## src/rtl/fifo_param.sv

```systemverilog
// Parametrised synchronous show-ahead FIFO with an exact fill count and programmable almost flags.
// Define FIFO_PARAM_ERR_FLAGS_EN to add sticky overflow/underflow outputs.
module fifo_param #(
    parameter int unsigned WIDTH      = 8,
    parameter int unsigned DEPTH_LOG2 = 5,
    parameter int unsigned AF_THRESH  = 28,
    parameter int unsigned AE_THRESH  = 4
) (
    input  logic                 clk,
    input  logic                 aclr,
    input  logic                 sclr,
    input  logic                 wrreq,
    input  logic [WIDTH-1:0]     data,
    input  logic                 rdreq,
    output logic [WIDTH-1:0]     q,
    output logic [DEPTH_LOG2:0]  usedw,
    output logic                 empty,
    output logic                 full,
    output logic                 almost_full,
    output logic                 almost_empty
`ifdef FIFO_PARAM_ERR_FLAGS_EN
    ,
    output logic                 overflow,
    output logic                 underflow
`endif
);
    localparam int unsigned DEPTH = 1 << DEPTH_LOG2;
    localparam logic [DEPTH_LOG2:0] AF_LVL = AF_THRESH[DEPTH_LOG2:0];
    localparam logic [DEPTH_LOG2:0] AE_LVL = AE_THRESH[DEPTH_LOG2:0];

    logic [WIDTH-1:0]      ram [DEPTH];
    logic [DEPTH_LOG2:0]   wr_ptr;
    logic [DEPTH_LOG2:0]   rd_ptr;
    logic [DEPTH_LOG2-1:0] wr_addr;
    logic [DEPTH_LOG2-1:0] rd_addr;
    logic                  do_write;
    logic                  do_read;

    // Extra wrap bit on each pointer lets full and empty be told apart when the addresses match.
    always_comb begin
        wr_addr      = wr_ptr[DEPTH_LOG2-1:0];
        rd_addr      = rd_ptr[DEPTH_LOG2-1:0];
        usedw        = wr_ptr - rd_ptr;
        empty        = (wr_ptr == rd_ptr);
        full         = (wr_ptr[DEPTH_LOG2] != rd_ptr[DEPTH_LOG2]) && (wr_addr == rd_addr);
        almost_full  = (usedw >= AF_LVL);
        almost_empty = (usedw <= AE_LVL);
        do_read      = rdreq && !empty;
        do_write     = wrreq && (!full || rdreq);
        q            = ram[rd_addr];
    end

    always_ff @(posedge clk or posedge aclr) begin
        if (aclr) begin
            wr_ptr <= '0;
            rd_ptr <= '0;
        end else if (sclr) begin
            wr_ptr <= '0;
            rd_ptr <= '0;
        end else begin
            if (do_write) wr_ptr <= wr_ptr + 1'b1;
            if (do_read)  rd_ptr <= rd_ptr + 1'b1;
        end
    end

    // Storage has no reset so it maps onto asynchronous-read LUT RAM.
    always_ff @(posedge clk) begin
        if (do_write && !sclr) ram[wr_addr] <= data;
    end

`ifdef FIFO_PARAM_ERR_FLAGS_EN
    always_ff @(posedge clk or posedge aclr) begin
        if (aclr) begin
            overflow  <= 1'b0;
            underflow <= 1'b0;
        end else if (sclr) begin
            overflow  <= 1'b0;
            underflow <= 1'b0;
        end else begin
            if (wrreq && full && !rdreq) overflow  <= 1'b1;
            if (rdreq && empty)          underflow <= 1'b1;
        end
    end
`endif

endmodule

```

## config.mk

```make
export PLATFORM = asap7
export DESIGN_NAME = fifo_param
export DESIGN_NICKNAME = d
export VERILOG_FILES = /design/src/rtl/fifo_param.sv
export SDC_FILE = /design/constraint.sdc
export NUM_CORES = 1
export LEC_CHECK = 0
export BUFFER_PORTS_ARGS = -buffer_cell BUFx2_ASAP7_75t_R
export CAP_MARGIN = 40
export CORE_ASPECT_RATIO = 0.75
export CORE_UTILIZATION = 64
export CORNER = BC
export CTS_BUF_LIST = BUFx2_ASAP7_75t_R
export DETAILED_ROUTE_END_ITERATION = 8
export GPL_ROUTABILITY_DRIVEN = 0
export PLACE_DENSITY = 0.8
export SYNTH_ARGS = -nofsm -noshare
export SYNTH_HDL_FRONTEND = slang
export SYNTH_SLANG_ARGS = --single-unit
```

## constraint.sdc

```tcl
# times in ps, capacitances in fF
create_clock -name clk -period 367 [get_ports clk]
set_input_delay 18.35 -clock clk [delete_from_list [all_inputs] [get_ports clk]]
set_output_delay 18.35 -clock clk [all_outputs]
set_load 2 [all_outputs]
```

* Word level (Yosys, flattened, before mapping)
Memories as Yosys holds them, arrays and structs flattened.
Cells that the tools add are included.
** Cells by class
- $add $sub $neg :: 3
- Magnitude comparators :: 2
- Eq/ne operators :: 3
- Muxes and demuxes :: 6
- Reduce and logical (&&, ||, !) cells :: 10
** Operator list (count)
- $mux 6 :: 4
- $add 6x1->6 const B :: 2
- $eq 6x6->1 :: 1
- $ge 6x5->1 const B :: 1
- $le 6x3->1 const B :: 1
- $sub 6x6->6 :: 1
- $eq 5x5->1 :: 1
- $logic_and 1x1->1 :: 4
- $reduce_bool 2->1 :: 2
- $logic_not 1->1 :: 3
- $mux 1 :: 2
- $logic_or 1x1->1 :: 1
- $ne 1x1->1 :: 1
** Word-level totals
- Register bits after elaboration :: 12
- Memory bits (writable) :: 256
- Output and inout bits :: 18
- Memories kept :: 1
** Memories
- ram :: depth 32, width 8, read ports 1, clocked after memory_dff 0, write ports 1, RTL line 31 : logic [WIDTH-1:0] ram [DEPTH];

* Logic depth before layout (Yosys ltp)
Gate-level depths: netlist of the first run.
- Depth in word-level cells :: 8
- Gate-level depth with buffers :: 12
- Depth with buffers taken out :: 9

* Worst setup path after synthesis of the first run
Ideal clock, no wire load.
- Path kind :: register to output
- From :: reg rd_ptr[0]
- To :: out almost_full
- Data arrival time :: 279.2 ps
- Required time :: 348.6 ps
- Path slack :: 69.4 ps
- Stages on the path, launching flop included :: 13
- Path buffers :: 3
- Cell sequence :: DFFASRHQNx1 -> BUFx3 -> INVx1 -> BUFx2 -> BUFx2 -> AND2x2 -> FAx1 -> INVx1 -> FAx1 -> MAJx2 -> MAJx2 -> XNOR2x2 -> AO21x1
** On the way
- Cells in the longest elaborated chain, start to end :: 2
** Ends and longest elaborated chain
- start: declaration :: RTL line 33 : logic [DEPTH_LOG2:0] rd_ptr;
- start signal: assignment :: RTL line 62 : if (do_read) rd_ptr <= rd_ptr + 1'b1;
- $sub 6x6->6 :: RTL line 43 : usedw = wr_ptr - rd_ptr;
- via usedw[5] :: RTL line 16 : output logic [DEPTH_LOG2:0] usedw,
- $ge 6x5->1 :: RTL line 46 : almost_full = (usedw >= AF_LVL);
- end: declaration :: RTL line 19 : output logic almost_full,
The timed path passes the listed nets, and every way through them passes these cells.

* Final worst setup path of the first run
- From :: reg rd_ptr[0]
- To :: out q[5]
** On the way
- Cells in the longest elaborated chain, start to end :: 1
** Ends and longest elaborated chain
- $mem_v2 32x8
- end: declaration :: RTL line 15 : output logic [WIDTH-1:0] q,
No other way between the ends.

==> summary.txt, run 1 <==
Synth
  – Commonest cells post-synth: AO21x1, DFFHQNx1, INVx1
  – Yosys top cell by area: DFFHQNx1
  – Post-Syn Area: 197 um2
  – Post-synth top flop: DFFHQNx1
  – Ranking of synthesized cells by area: DFFHQNx1, AO21x1, AND3x1
  – Gate Count Post-Synth: 1626
  – Yosys reg bits: 268
  – Sequential fraction of the synthesis area: 40.3%
  – Syn_area_per_cell: 0.121 um2
  – Yosys warning total: 1
  – Most common cell in the synthesized netlist: AO21x1
  – Top-area cell type share of the netlist area: 38.0%
  – FFs w/ async S/R, synth: 4.48%
  – Distinct cells, synth: 38

Timing
  – WHS: 6.28 ps
  – Clock skew: 6.61 ps
  – F_max: 2.37 GHz
  – PnR worst setup slack: -54.3 ps
  – Final Setup Violations: 8
  – TNS Setup: -351 ps
  – Period utilisation layout: 115%
  – Slew Viols, Final: 0
  – Slew @ Worst Pin: 277 ps
  – Final min period: 421 ps
  – Hold Fails Final Rpt: 0
  – Max_slew headroom: 13.3%

Route
  – Routed M3 length: 2060 um
  – M4 wire len: 726 um
  – WL per Instance: 2.52 um
  – Iteration-0 DRC Markers: 444
  – Final WL: 4510 um
  – Final ANT Viol Nets: 0
  – # DRC: 0
  – First-pass DRT Iterations: 6
  – Vias per inst: 8.22
  – DR vias: 14721
  – M2 wire length: 1620 um

CTS
  – Sinks on Clock Net: 268
  – H-tree depth: 2
  – Clk Tree Root Cell: BUFx2
  – Clock buffer depth: 3
  – Clock Pin Slew Worst Setup and Hold Paths: 21 ps
  – TritonCTS Buffers: 46
  – CTS tree: built
  – Worst-Skew Late Latency: 72 ps

Setup path
  – Reg2reg start: rd_ptr[1]$_DFFE_PP0P_
  – CP arrival: 403 ps
  – FF-to-FF path depth: 7
  – Critical path class: reg2out
  – Max FO, Critical Path: 90
  – Worst Path Required: 349 ps
  – Reg2Reg Setup Slack: 69 ps
  – CP Capture Type: output port
  – Worst Setup SP: rd_ptr[0]$_DFFE_PP0P_
  – Reg-to-reg endpoint: ram[19][7]$_DFFE_PP_
  – CP startpoint kind: flip-flop
  – Setup crit end: q[5]

Die
  – Initial Util: 65.5%
  – Core area: 300 um2
  – Die Y: 17.2 um
  – FP Rows: 55
  – IO Count: 31
  – Die ar.: 382 um2
  – Chip width: 22.2 um

Power
  – Leakage: 140 nW
  – PwrDens: 12500 nW/um2
  – Peak supply drop: 0.00443 V
  – Power, Total: 2.54 mW

Global route
  – Number of global-route vias before repair: 12768
  – Largest net degree at the start of global routing: 91
  – Grt ovf: 0
  – First-pass GRT wire length: 6830 um
  – GRT Overall Usage: 13.9%

Run status
  – Failing checks: negative setup slack
  – Outcome: finished, violations left

Finish
  – Fillers: 1640
  – Fraction of layout cells with a size suffix above 1: 22.6%
  – Synthesis-to-finish area growth: 3.86%
  – # diodes: 0
  – NumNets Final: 1665
  – Multi-input logic area: 97.4 um2
  – Register Area: 79.2 um2

Job
  – Maxcap violations: 0

Placed design
  – Port bufs: 30
  – Post-DP HPWL: 2880 um

Worst hold path
  – Worst hold path type: in2reg
  – Cells on Worst Hold Path: 3
-- flip-flops by register name, indices dropped and copies added (netlist names) --
name	flops
ram	256
rd_ptr	6
wr_ptr	6
-- cells in the final DEF, fill, tap and decap left out, types with 6 or more instances in the layout --
master       instances
AND2x2              48
AND2x4              10
AND3x1             232
AND4x1               6
AO21x1             313
AO21x2              11
AO221x1             28
AOI21x1             52
BUFx2              122
BUFx3               30
BUFx6f               7
DFFASRHQNx1         12
DFFHQNx1           256
INVx1              235
INVx2                8
NAND2x1             83
NAND2x2             19
NOR2x1              50
OA211x2             65
OA21x2              27
OA33x2               8
OR3x1                7
TIEHIx1             12
XNOR2x2              7
-- logic make-up after synthesis --
family | after synthesis | share of synthesized area (%)
other cells | 1 | 0.0223
compound gates | 513 | 26.3
buf+inv | 362 | 10.3
fa+ha+maj | 6 | 0.475
flops | 268 | 40.3
simple gates | 465 | 21.7
xor+xnor | 11 | 0.897
-- worst min path at each step --
stage	from	to
finish	data[2]	ram[21][2]$_DFFE_PP_
CTS	rdreq	rd_ptr[1]$_DFFE_PP0P_
floorplan	aclr	rd_ptr[0]$_DFFE_PP0P_
detailed placement	aclr	rd_ptr[2]$_DFFE_PP0P_
global placement	aclr	rd_ptr[2]$_DFFE_PP0P_
global route	sclr	rd_ptr[5]$_DFFE_PP0P_
-- metrics by stage --
step | util [%] | cells | setup WS (ps) | area [um2]
global placement | 65.3 | 1685 | 87.6 | 196
detailed placement | 65.3 | 1685 | 86.3 | 196
CTS | 67.7 | 1785 | 7.69 | 203
finish | 68.1 | 1790 | -54.3 | 204
floorplan | - | 1637 | 69.4 | 197
global route | 68.1 | 1790 | -49.9 | 204
-- timing repair --
action                     in CTS  in global routing
hold endpoints to repair       42                  1
resized for setup               0                  8
hold buffers                   22                  1
setup buffers                   0                  4
setup endpoints to repair       0                  9
-- where the power goes --
part / switching (mW) / leakage (nW) / internal (mW) / total, mW
registers: 0.0320 / 41.6 / 1.16 / 1.19
logic: 0.348 / 95.3 / 0.341 / 0.689
clock network: 0.411 / 3.31 / 0.251 / 0.663
-- cell type report --
type	count	share of cell area (%)
Timing Repair Buffer	92	3.92
Clock buffer	69	2.46
Inverter	235	5.04
Multi-Input combinational cell	995	47.7
Tie cell	12	0.257
Clock inverter	9	0.264
Sequential cell	268	38.8
Tap cell	110	1.57
-- critical path, cell delays in order (launching register included) --
cell and delay (ps):
DFFASRHQNx1 59, BUFx8 33, OA211x2 85, OA21x2 20, OA33x2 30, BUFx2 17
-- layer usage --
layer	up-vias	track usage, %	share of wire [%]
M6	2	0	0
M3	1318	26.3	46
M4	132	4.31	16
M2	7760	34.7	36
M7	-	0	0.022
M1	5507	-	-
M5	2	2.61	2.4
(Power assumes the default switching activity.)
==> run 2, diff against run 1 <==
- ABC_AREA: default -> 1
- CORE_UTILIZATION: 64 -> 65
- PLACE_DENSITY: 0.8 -> 0.81
==> run 2 against run 1 <==
Cell count is 16% higher; synthesized cell count rose by 19%; via count increased by 13%; largest power group unchanged; the flow now finishes without violations; sequential power hardly changed; first-iteration DRC count decreased by 12%.
==> summary.txt, run 2 <==
Power
  – Clock Power Share: 26.4% (+0.3 points)
  – Internal: 1.61 mW (-8.2%)
  – Seq pwr share: 48.3% (+1.5 points)
  – Leakage: 155 nW (+11%)
  – PwrDens: 9830 nW/um2 (-21%)
  – P_sw: 0.809 mW (+2.1%)
  – Combinational Power Share: 25.2% (-1.9 points)
  – Switch share: 33.5% (+2.3 points)
  – Peak supply drop: 0.00370 V (-17%)

Setup path
  – Reg2reg start: rd_ptr[0]$_DFFE_PP0P_
  – FF-to-FF path depth: 11 (+4)
  – CP startpoint kind: flip-flop
  – CP Capture Type: flip-flop
  – Setup crit end: ram[14][0]$_DFFE_PP_
  – CP arrival: 413 ps (+10 ps)
  – Worst Setup SP: rd_ptr[0]$_DFFE_PP0P_
  – Reg-to-reg endpoint: ram[14][0]$_DFFE_PP_
  – Worst Path Required: 424 ps (+75 ps)
  – Reg2Reg Setup Slack: 11 ps (-58 ps)
  – Max FO, Critical Path: 17 (-81%)
  – Critical path class: reg2reg

Synth
  – Ranking of synthesized cells by area: DFFHQNx1, OAI21x1, NAND3x1
  – XOR/XNOR share of the synthesized area: 0.814% (-0.084 points)
  – Adder-cell share of the synthesized area: 0.170% (-0.30 points)
  – Sequential fraction of the synthesis area: 33.0% (-7.3 points)
  – Commonest cells post-synth: OAI21x1, INVx1, DFFHQNx1
  – Top-area cell type share of the netlist area: 31.1% (-6.9 points)
  – Distinct cells, synth: 34 (-11%)
  – Yosys top cell by area: DFFHQNx1
  – Simple-gate area share of the yosys netlist: 26.0% (+4.3 points)
  – Compound-gate portion of the synthesized area: 28.6% (+2.3 points)
  – FFs w/ async S/R, synth: 4.48% (unchanged)
  – Largest family of logic cells by synthesized area: compound AO/OA/AOI/OAI gates
  – Most common cell in the synthesized netlist: OAI21x1
  – Post-Syn Area: 240 um2 (+22%)
  – Gate Count Post-Synth: 1929 (+19%)
  – Yosys warning total: 1 (unchanged)
  – Syn_area_per_cell: 0.124 um2 (+2.9%)
  – Yosys reg bits: 268 (unchanged)
  – Post-synth top flop: DFFHQNx1

Finish
  – Register Area: 79.2 um2 (unchanged)
  – Synthesis-to-finish area growth: 2.42%
  – Most frequent cells in the layout: OAI21x1, INVx1, DFFHQNx1
  – Commonest non-fill, non-tap cell in the layout: OAI21x1
  – Largest Register: ram
  – Multi-input logic area: 134 um2 (+37%)
  – Final instance area: 246 um2 (+20%)
  – Largest regs: ram: 256 flops, rd_ptr: 6 flops, wr_ptr: 6 flops
  – Fillers: 1925 (+17%)
  – Max reg flops: 256 (unchanged)
  – # diodes: 0 (unchanged)
  – NumNets Final: 1943 (+17%)
  – Fin util: 67.4% (-0.65 points)
  – Fraction of layout cells with a size suffix above 1: 14.2% (-8.4 points)

Die
  – Die ar.: 451 um2 (+18%)
  – IO Count: 31 (unchanged)
  – Die Y: 18.6 um (+8.5%)
  – Initial Util: 65.8% (+0.30 points)
  – Core area: 365 um2 (+22%)
  – Chip width: 24.2 um (+8.8%)
  – FP Rows: 61 (+11%)

Placed design
  – Worst slack, placed: 46.1 ps (-40.2 ps)
  – Port bufs: 30 (unchanged)
  – Post-DP HPWL: 3240 um (+13%)
  – Area after DPL: 239 um2 (+22%)

CTS
  – TritonCTS Buffers: 46 (unchanged)
  – Sinks on Clock Net: 268 (unchanged)
  – H-tree depth: 2 (unchanged)
  – Clk Tree Root Cell: BUFx2
  – CTS tree: built
  – Clock Pin Slew Worst Setup and Hold Paths: 20 ps (about the same)
  – Worst-Skew Late Latency: 72 ps (about the same)
  – Clock buffer depth: 3 (unchanged)

Global route
  – Grt ovf: 0 (unchanged)
  – First-pass GRT wire length: 8010 um (+17%)
  – Largest net degree at the start of global routing: 91 (unchanged)
  – GRT Overall Usage: 13.9% (about the same)
  – Number of global-route vias before repair: 15099 (+18%)

Timing
  – RSZ-0062 raised after global routing: true
  – Slew Viols, Final: 0 (unchanged)
  – Period utilisation layout: 97.0% (-18 points)
  – Max_slew headroom: 50.4% (+37 points)
  – F_max: 2.81 GHz (+18%)
  – Final min period: 356 ps (-65.3 ps)
  – TNS Setup: 0 ps (+351 ps)
  – Slew @ Worst Pin: 159 ps (-119 ps)
  – Clock skew: 6.73 ps (+0.125 ps)
  – Final Setup Violations: 0 (-8)
  – PnR worst setup slack: 11.0 ps (+65.3 ps)
  – Hold Fails Final Rpt: 0 (unchanged)

Route
  – Vias per inst: 8.00 (-2.7%)
  – Final WL: 5130 um (+14%)
  – # DRC: 0 (unchanged)
  – Final ANT Viol Nets: 0 (unchanged)
  – WL per Instance: 2.47 um (-1.9%)
  – DR vias: 16598 (+13%)
  – First-pass DRT Iterations: 5 (-1)
  – Iteration-0 DRC Markers: 391 (-12%)

Job
  – Maxcap violations: 0 (unchanged)

Run status
  – Outcome: finished clean

Worst hold path
  – Worst hold path type: in2reg
[run 2: worst min path at each step]
stage / start / to / slack [ps] / cells past startpoint
finish: data[3] / ram[26][3]$_DFFE_PP_ / 8 / 4
global placement: aclr / rd_ptr[2]$_DFFE_PP0P_ / 36 / 2
global route: data[3] / ram[14][3]$_DFFE_PP_ / 2 / 4
detailed placement: aclr / rd_ptr[2]$_DFFE_PP0P_ / 36 / 2
CTS: wrreq / wr_ptr[5]$_DFFE_PP0P_ / 4 / 6
floorplan: aclr / rd_ptr[0]$_DFFE_PP0P_ / 19 / 1
[run 2: final cells by class]
cell class | instances | share of cell area [%]
tie cells | 12 | 0.213
clock buffers | 60 | 1.78
repair buffers | 113 | 4.41
inverters | 292 | 5.25
clock inverters | 13 | 0.314
well taps | 122 | 1.45
flip-flops and latches | 268 | 32.2
multi-input cells | 1195 | 54.4
[run 2: cell families (layout without fill, tap and decap cells)]
family | Yosys count | count (layout)
xor gates and xnor gates | 12 | 12
and+or+nand+nor | 537 | 537
other | 1 | 12
DFF | 268 | 268
buffers and inverters | 465 | 478
adders and majority gates | 2 | 2
AOI/OAI and AO/OA | 644 | 644
[run 2: power by group through the flow]
stage | Combinational [mW] | Clock, mW | Sequential, mW
after floorplan | 0.505 | 0 | 1.21
after global placement | 0.590 | 0 | 1.21
after detailed placement | 0.594 | 0 | 1.21
after CTS | 0.600 | 0.637 | 1.17
after global routing | 0.634 | 0.675 | 1.17
final | 0.610 | 0.639 | 1.17
[run 2: critical path: stages (launching register included)]
cell and delay [ps]:
DFFASRHQNx1 58, BUFx3 23, BUFx3 14, XNOR2x1 15, AND2x2 21, INVx2 13, NOR3x2 13, AOI21x1 42
NAND2x2 45, INVx4 37, NAND2x2 25, OAI21x1 14
[run 2: what timing repair did]
item,in CTS,in global routing
hold endpoints to repair,52,0
gates resized for setup,1,5
pin swaps,0,3
setup buffers,1,3
hold buffers,19,0
setup endpoints to repair,2,10
[run 2: layer usage]
layer	vias up	wire (um)	GRT usage, %
M7	-	0	0
M4	110	667	3.50
M5	0	88	1.85
M2	9103	1890	33.9
M3	1164	2480	28.2
M1	6221	-	-
M6	0	0	0
[run 2: metrics by stage]
stage	power [mW]	cells	hold slack, ps
2_1_floorplan	1.71	1940	19.4
3_3_place_gp	1.80	1979	36.3
3_5_place_dp	1.81	1979	36.4
4_1_cts	2.41	2072	3.61
5_1_grt	2.48	2075	2.14
6_report	2.42	2075	7.98
==> run 3, diff against run 2 <==
- SETUP_SLACK_MARGIN: default -> 20.0
==> run 3 against run 2 <==
Flip-flop and latch count unchanged; clock skew shrank 0.72 ps; utilization rose by 0.49 points; worst setup slack better by 16 ps; largest cell class unchanged.
==> summary.txt, run 3 (synthesis results as in run 2) <==
Finish
  – Final instance area: 248 um2 (+0.72%)
  – Largest regs: ram: 256 flops, rd_ptr: 6 flops, wr_ptr: 6 flops
  – Fin util: 67.9% (+0.49 points)
  – Commonest non-fill, non-tap cell in the layout: OAI21x1
  – Max reg flops: 256 (unchanged)
  – Synthesis-to-finish area growth: 3.16%
  – Fraction of layout cells with a size suffix above 1: 14.8% (+0.60 points)
  – Fillers: 1912 (-0.68%)
  – Most frequent cells in the layout: OAI21x1, INVx1, DFFHQNx1
  – NumNets Final: 1952 (+0.46%)
  – Largest Register: ram
  – # diodes: 0 (unchanged)

Setup path
  – CP startpoint kind: flip-flop
  – CP max-delay cell: DFFASRHQNx1
  – Max FO, Critical Path: 42 (+25)
  – CP arrival: 321 ps (-91 ps)
  – CP cell instances: BUFx3, BUFx6f, AO21x1, AO21x1, AO21x1, NAND2x1, AOI211x1, NOR2x1, BUFx2
  – CP Capture Type: output port
  – Worst Path Required: 349 ps (-75 ps)
  – Critical path class: reg2out
  – Critical Path Max Stage Delay: 53 ps (-5 ps)
  – Most Frequent Cell on Critical Path: AO21x1

CTS
  – Worst-Skew Late Latency: 72 ps (about the same)
  – CTS tree: built
  – Clk Tree Root Cell: BUFx2
  – Clock Pin Slew Worst Setup and Hold Paths: 20 ps (about the same)
  – H-tree depth: 2 (unchanged)
  – Sinks on Clock Net: 268 (unchanged)
  – TritonCTS Buffers: 46 (unchanged)
  – Clock buffer depth: 3 (unchanged)

Die
  – FP Rows: 61 (unchanged)
  – Die Y: 18.6 um (unchanged)
  – Die ar.: 451 um2 (unchanged)
  – Core area: 365 um2 (unchanged)
  – IO Count: 31 (unchanged)
  – Initial Util: 65.8% (unchanged)
  – Chip width: 24.2 um (unchanged)

Timing
  – Clock skew: 6.01 ps (-0.720 ps)
  – F_max: 2.94 GHz (+4.8%)
  – Final Setup Violations: 0 (unchanged)
  – TNS Setup: 0 ps (unchanged)
  – Slew @ Worst Pin: 155 ps (-3.95 ps)
  – Period utilisation layout: 92.5% (-4.5 points)
  – Slew Viols, Final: 0 (unchanged)
  – Final min period: 340 ps (-16.3 ps)
  – WHS: 7.34 ps (-0.637 ps)
  – Max_slew headroom: 51.7% (+1.2 points)
  – Hold Fails Final Rpt: 0 (unchanged)
  – RSZ-0062 raised after global routing: true

Job
  – Maxcap violations: 0 (unchanged)

Global route
  – Largest net degree at the start of global routing: 91 (unchanged)
  – Grt ovf: 0 (unchanged)
  – GRT Overall Usage: 13.9% (+0.023 points)
  – First-pass GRT wire length: 8020 um (+0.16%)
  – Number of global-route vias before repair: 15135 (+0.24%)

Placed design
  – Port bufs: 30 (unchanged)
  – Area after DPL: 239 um2 (unchanged)
  – Post-DP HPWL: 3240 um (unchanged)

Route
  – First-pass DRT Iterations: 4 (-1)
  – Vias per inst: 8.01 (+0.20%)
  – Final ANT Viol Nets: 0 (unchanged)
  – WL per Instance: 2.50 um (+0.99%)
  – Final WL: 5200 um (+1.4%)
  – DR vias: 16703 (+0.63%)
  – # DRC: 0 (unchanged)
  – Iteration-0 DRC Markers: 352 (-10%)

Run status
  – Outcome: finished clean

Power
  – PwrDens: 9870 nW/um2 (+0.37%)
  – Leakage: 157 nW (+1.4%)
  – Peak supply drop: 0.00320 V (-13%)

Worst hold path
  – Worst hold path type: in2reg
[run 3: cell types whose count changed in the layout (fill, tap and decap cells not counted), sizes merged]
| cell | change |
|---|---|
| BUF | +9 |
[run 3: where the power goes]
part | switching (mW) | leakage, nW | internal (mW) | total, mW
sequential | 0.0239 | 42.9 | 1.14 | 1.17
combinational | 0.378 | 111 | 0.258 | 0.636
clock | 0.417 | 3.05 | 0.224 | 0.641
[run 3: repair_timing]
item                                    in CTS  in global routing
resized for setup                            3                 25
hold endpoints to repair                    52                  0
hold buffers                                19                  0
cloned                                       0                  4
pin swaps                                    1                  7
setup buffers                                3                  6
endpoints found under the setup margin      11                 10
[run 3: layer usage]
metal | wire length [um] | share of wire, % | GRT usage (%) | vias to the layer above
M4 | 734 | 14 | 3.46 | 99
M1 | - | - | - | 6238
M7 | 0 | 0 | 0 | -
M6 | 0 | 0 | 0 | 0
M5 | 86 | 1.7 | 1.85 | 0
M2 | 1880 | 36 | 34.0 | 9146
M3 | 2500 | 48 | 28.3 | 1220
[run 3: stage by stage]
stage,power [mW],setup WS (ps),cells
finish,2.44,27.3,2084
global route,2.50,16.5,2084
CTS,2.41,19.7,2074
detailed placement,1.81,46.1,1979
global placement,1.80,49.6,1979
floorplan,1.71,62.2,1940
[run 3: cell type report]
| cell class | count | area [um2] | share of cell area [%] |
|---|---|---|---|
| Timing Repair Buffer | 122 | 12.4 | 5.02 |
| Sequential cell | 268 | 79.2 | 32.0 |
| Tie cell | 12 | 0.525 | 0.212 |
| Clock inverter | 13 | 0.773 | 0.312 |
| Inverter | 292 | 13.0 | 5.24 |
| Clock buffer | 60 | 4.37 | 1.77 |
| Tap cell | 122 | 3.56 | 1.44 |
| Multi-Input combinational cell | 1195 | 134 | 54.0 |
[run 3: final timing paths]
check	cells past startpoint	start	endpoint	slack, ps
min in group asynchronous	7	aclr	rd_ptr[2]$_DFFE_PP0P_	11
worst max register to register	11	rd_ptr[0]$_DFFE_PP0P_	ram[14][0]$_DFFE_PP_	31
worst min-delay path	4	data[5]	ram[6][5]$_DFFE_PP_	7
worst min register to register	3	ram[26][2]$_DFFE_PP_	ram[26][2]$_DFFE_PP_	42
worst max-delay path	9	rd_ptr[1]$_DFFE_PP0P_	q[1]	27
max in group asynchronous	7	aclr	rd_ptr[1]$_DFFE_PP0P_	340
[run 3: critical path, delay by kind of cell, from the launching register on]
family	cells	cell delay, ps
flip-flops	1	53
AND/OR/NAND/NOR	2	29
AO/OA/AOI/OAI	4	79
buffers and inverters	3	57
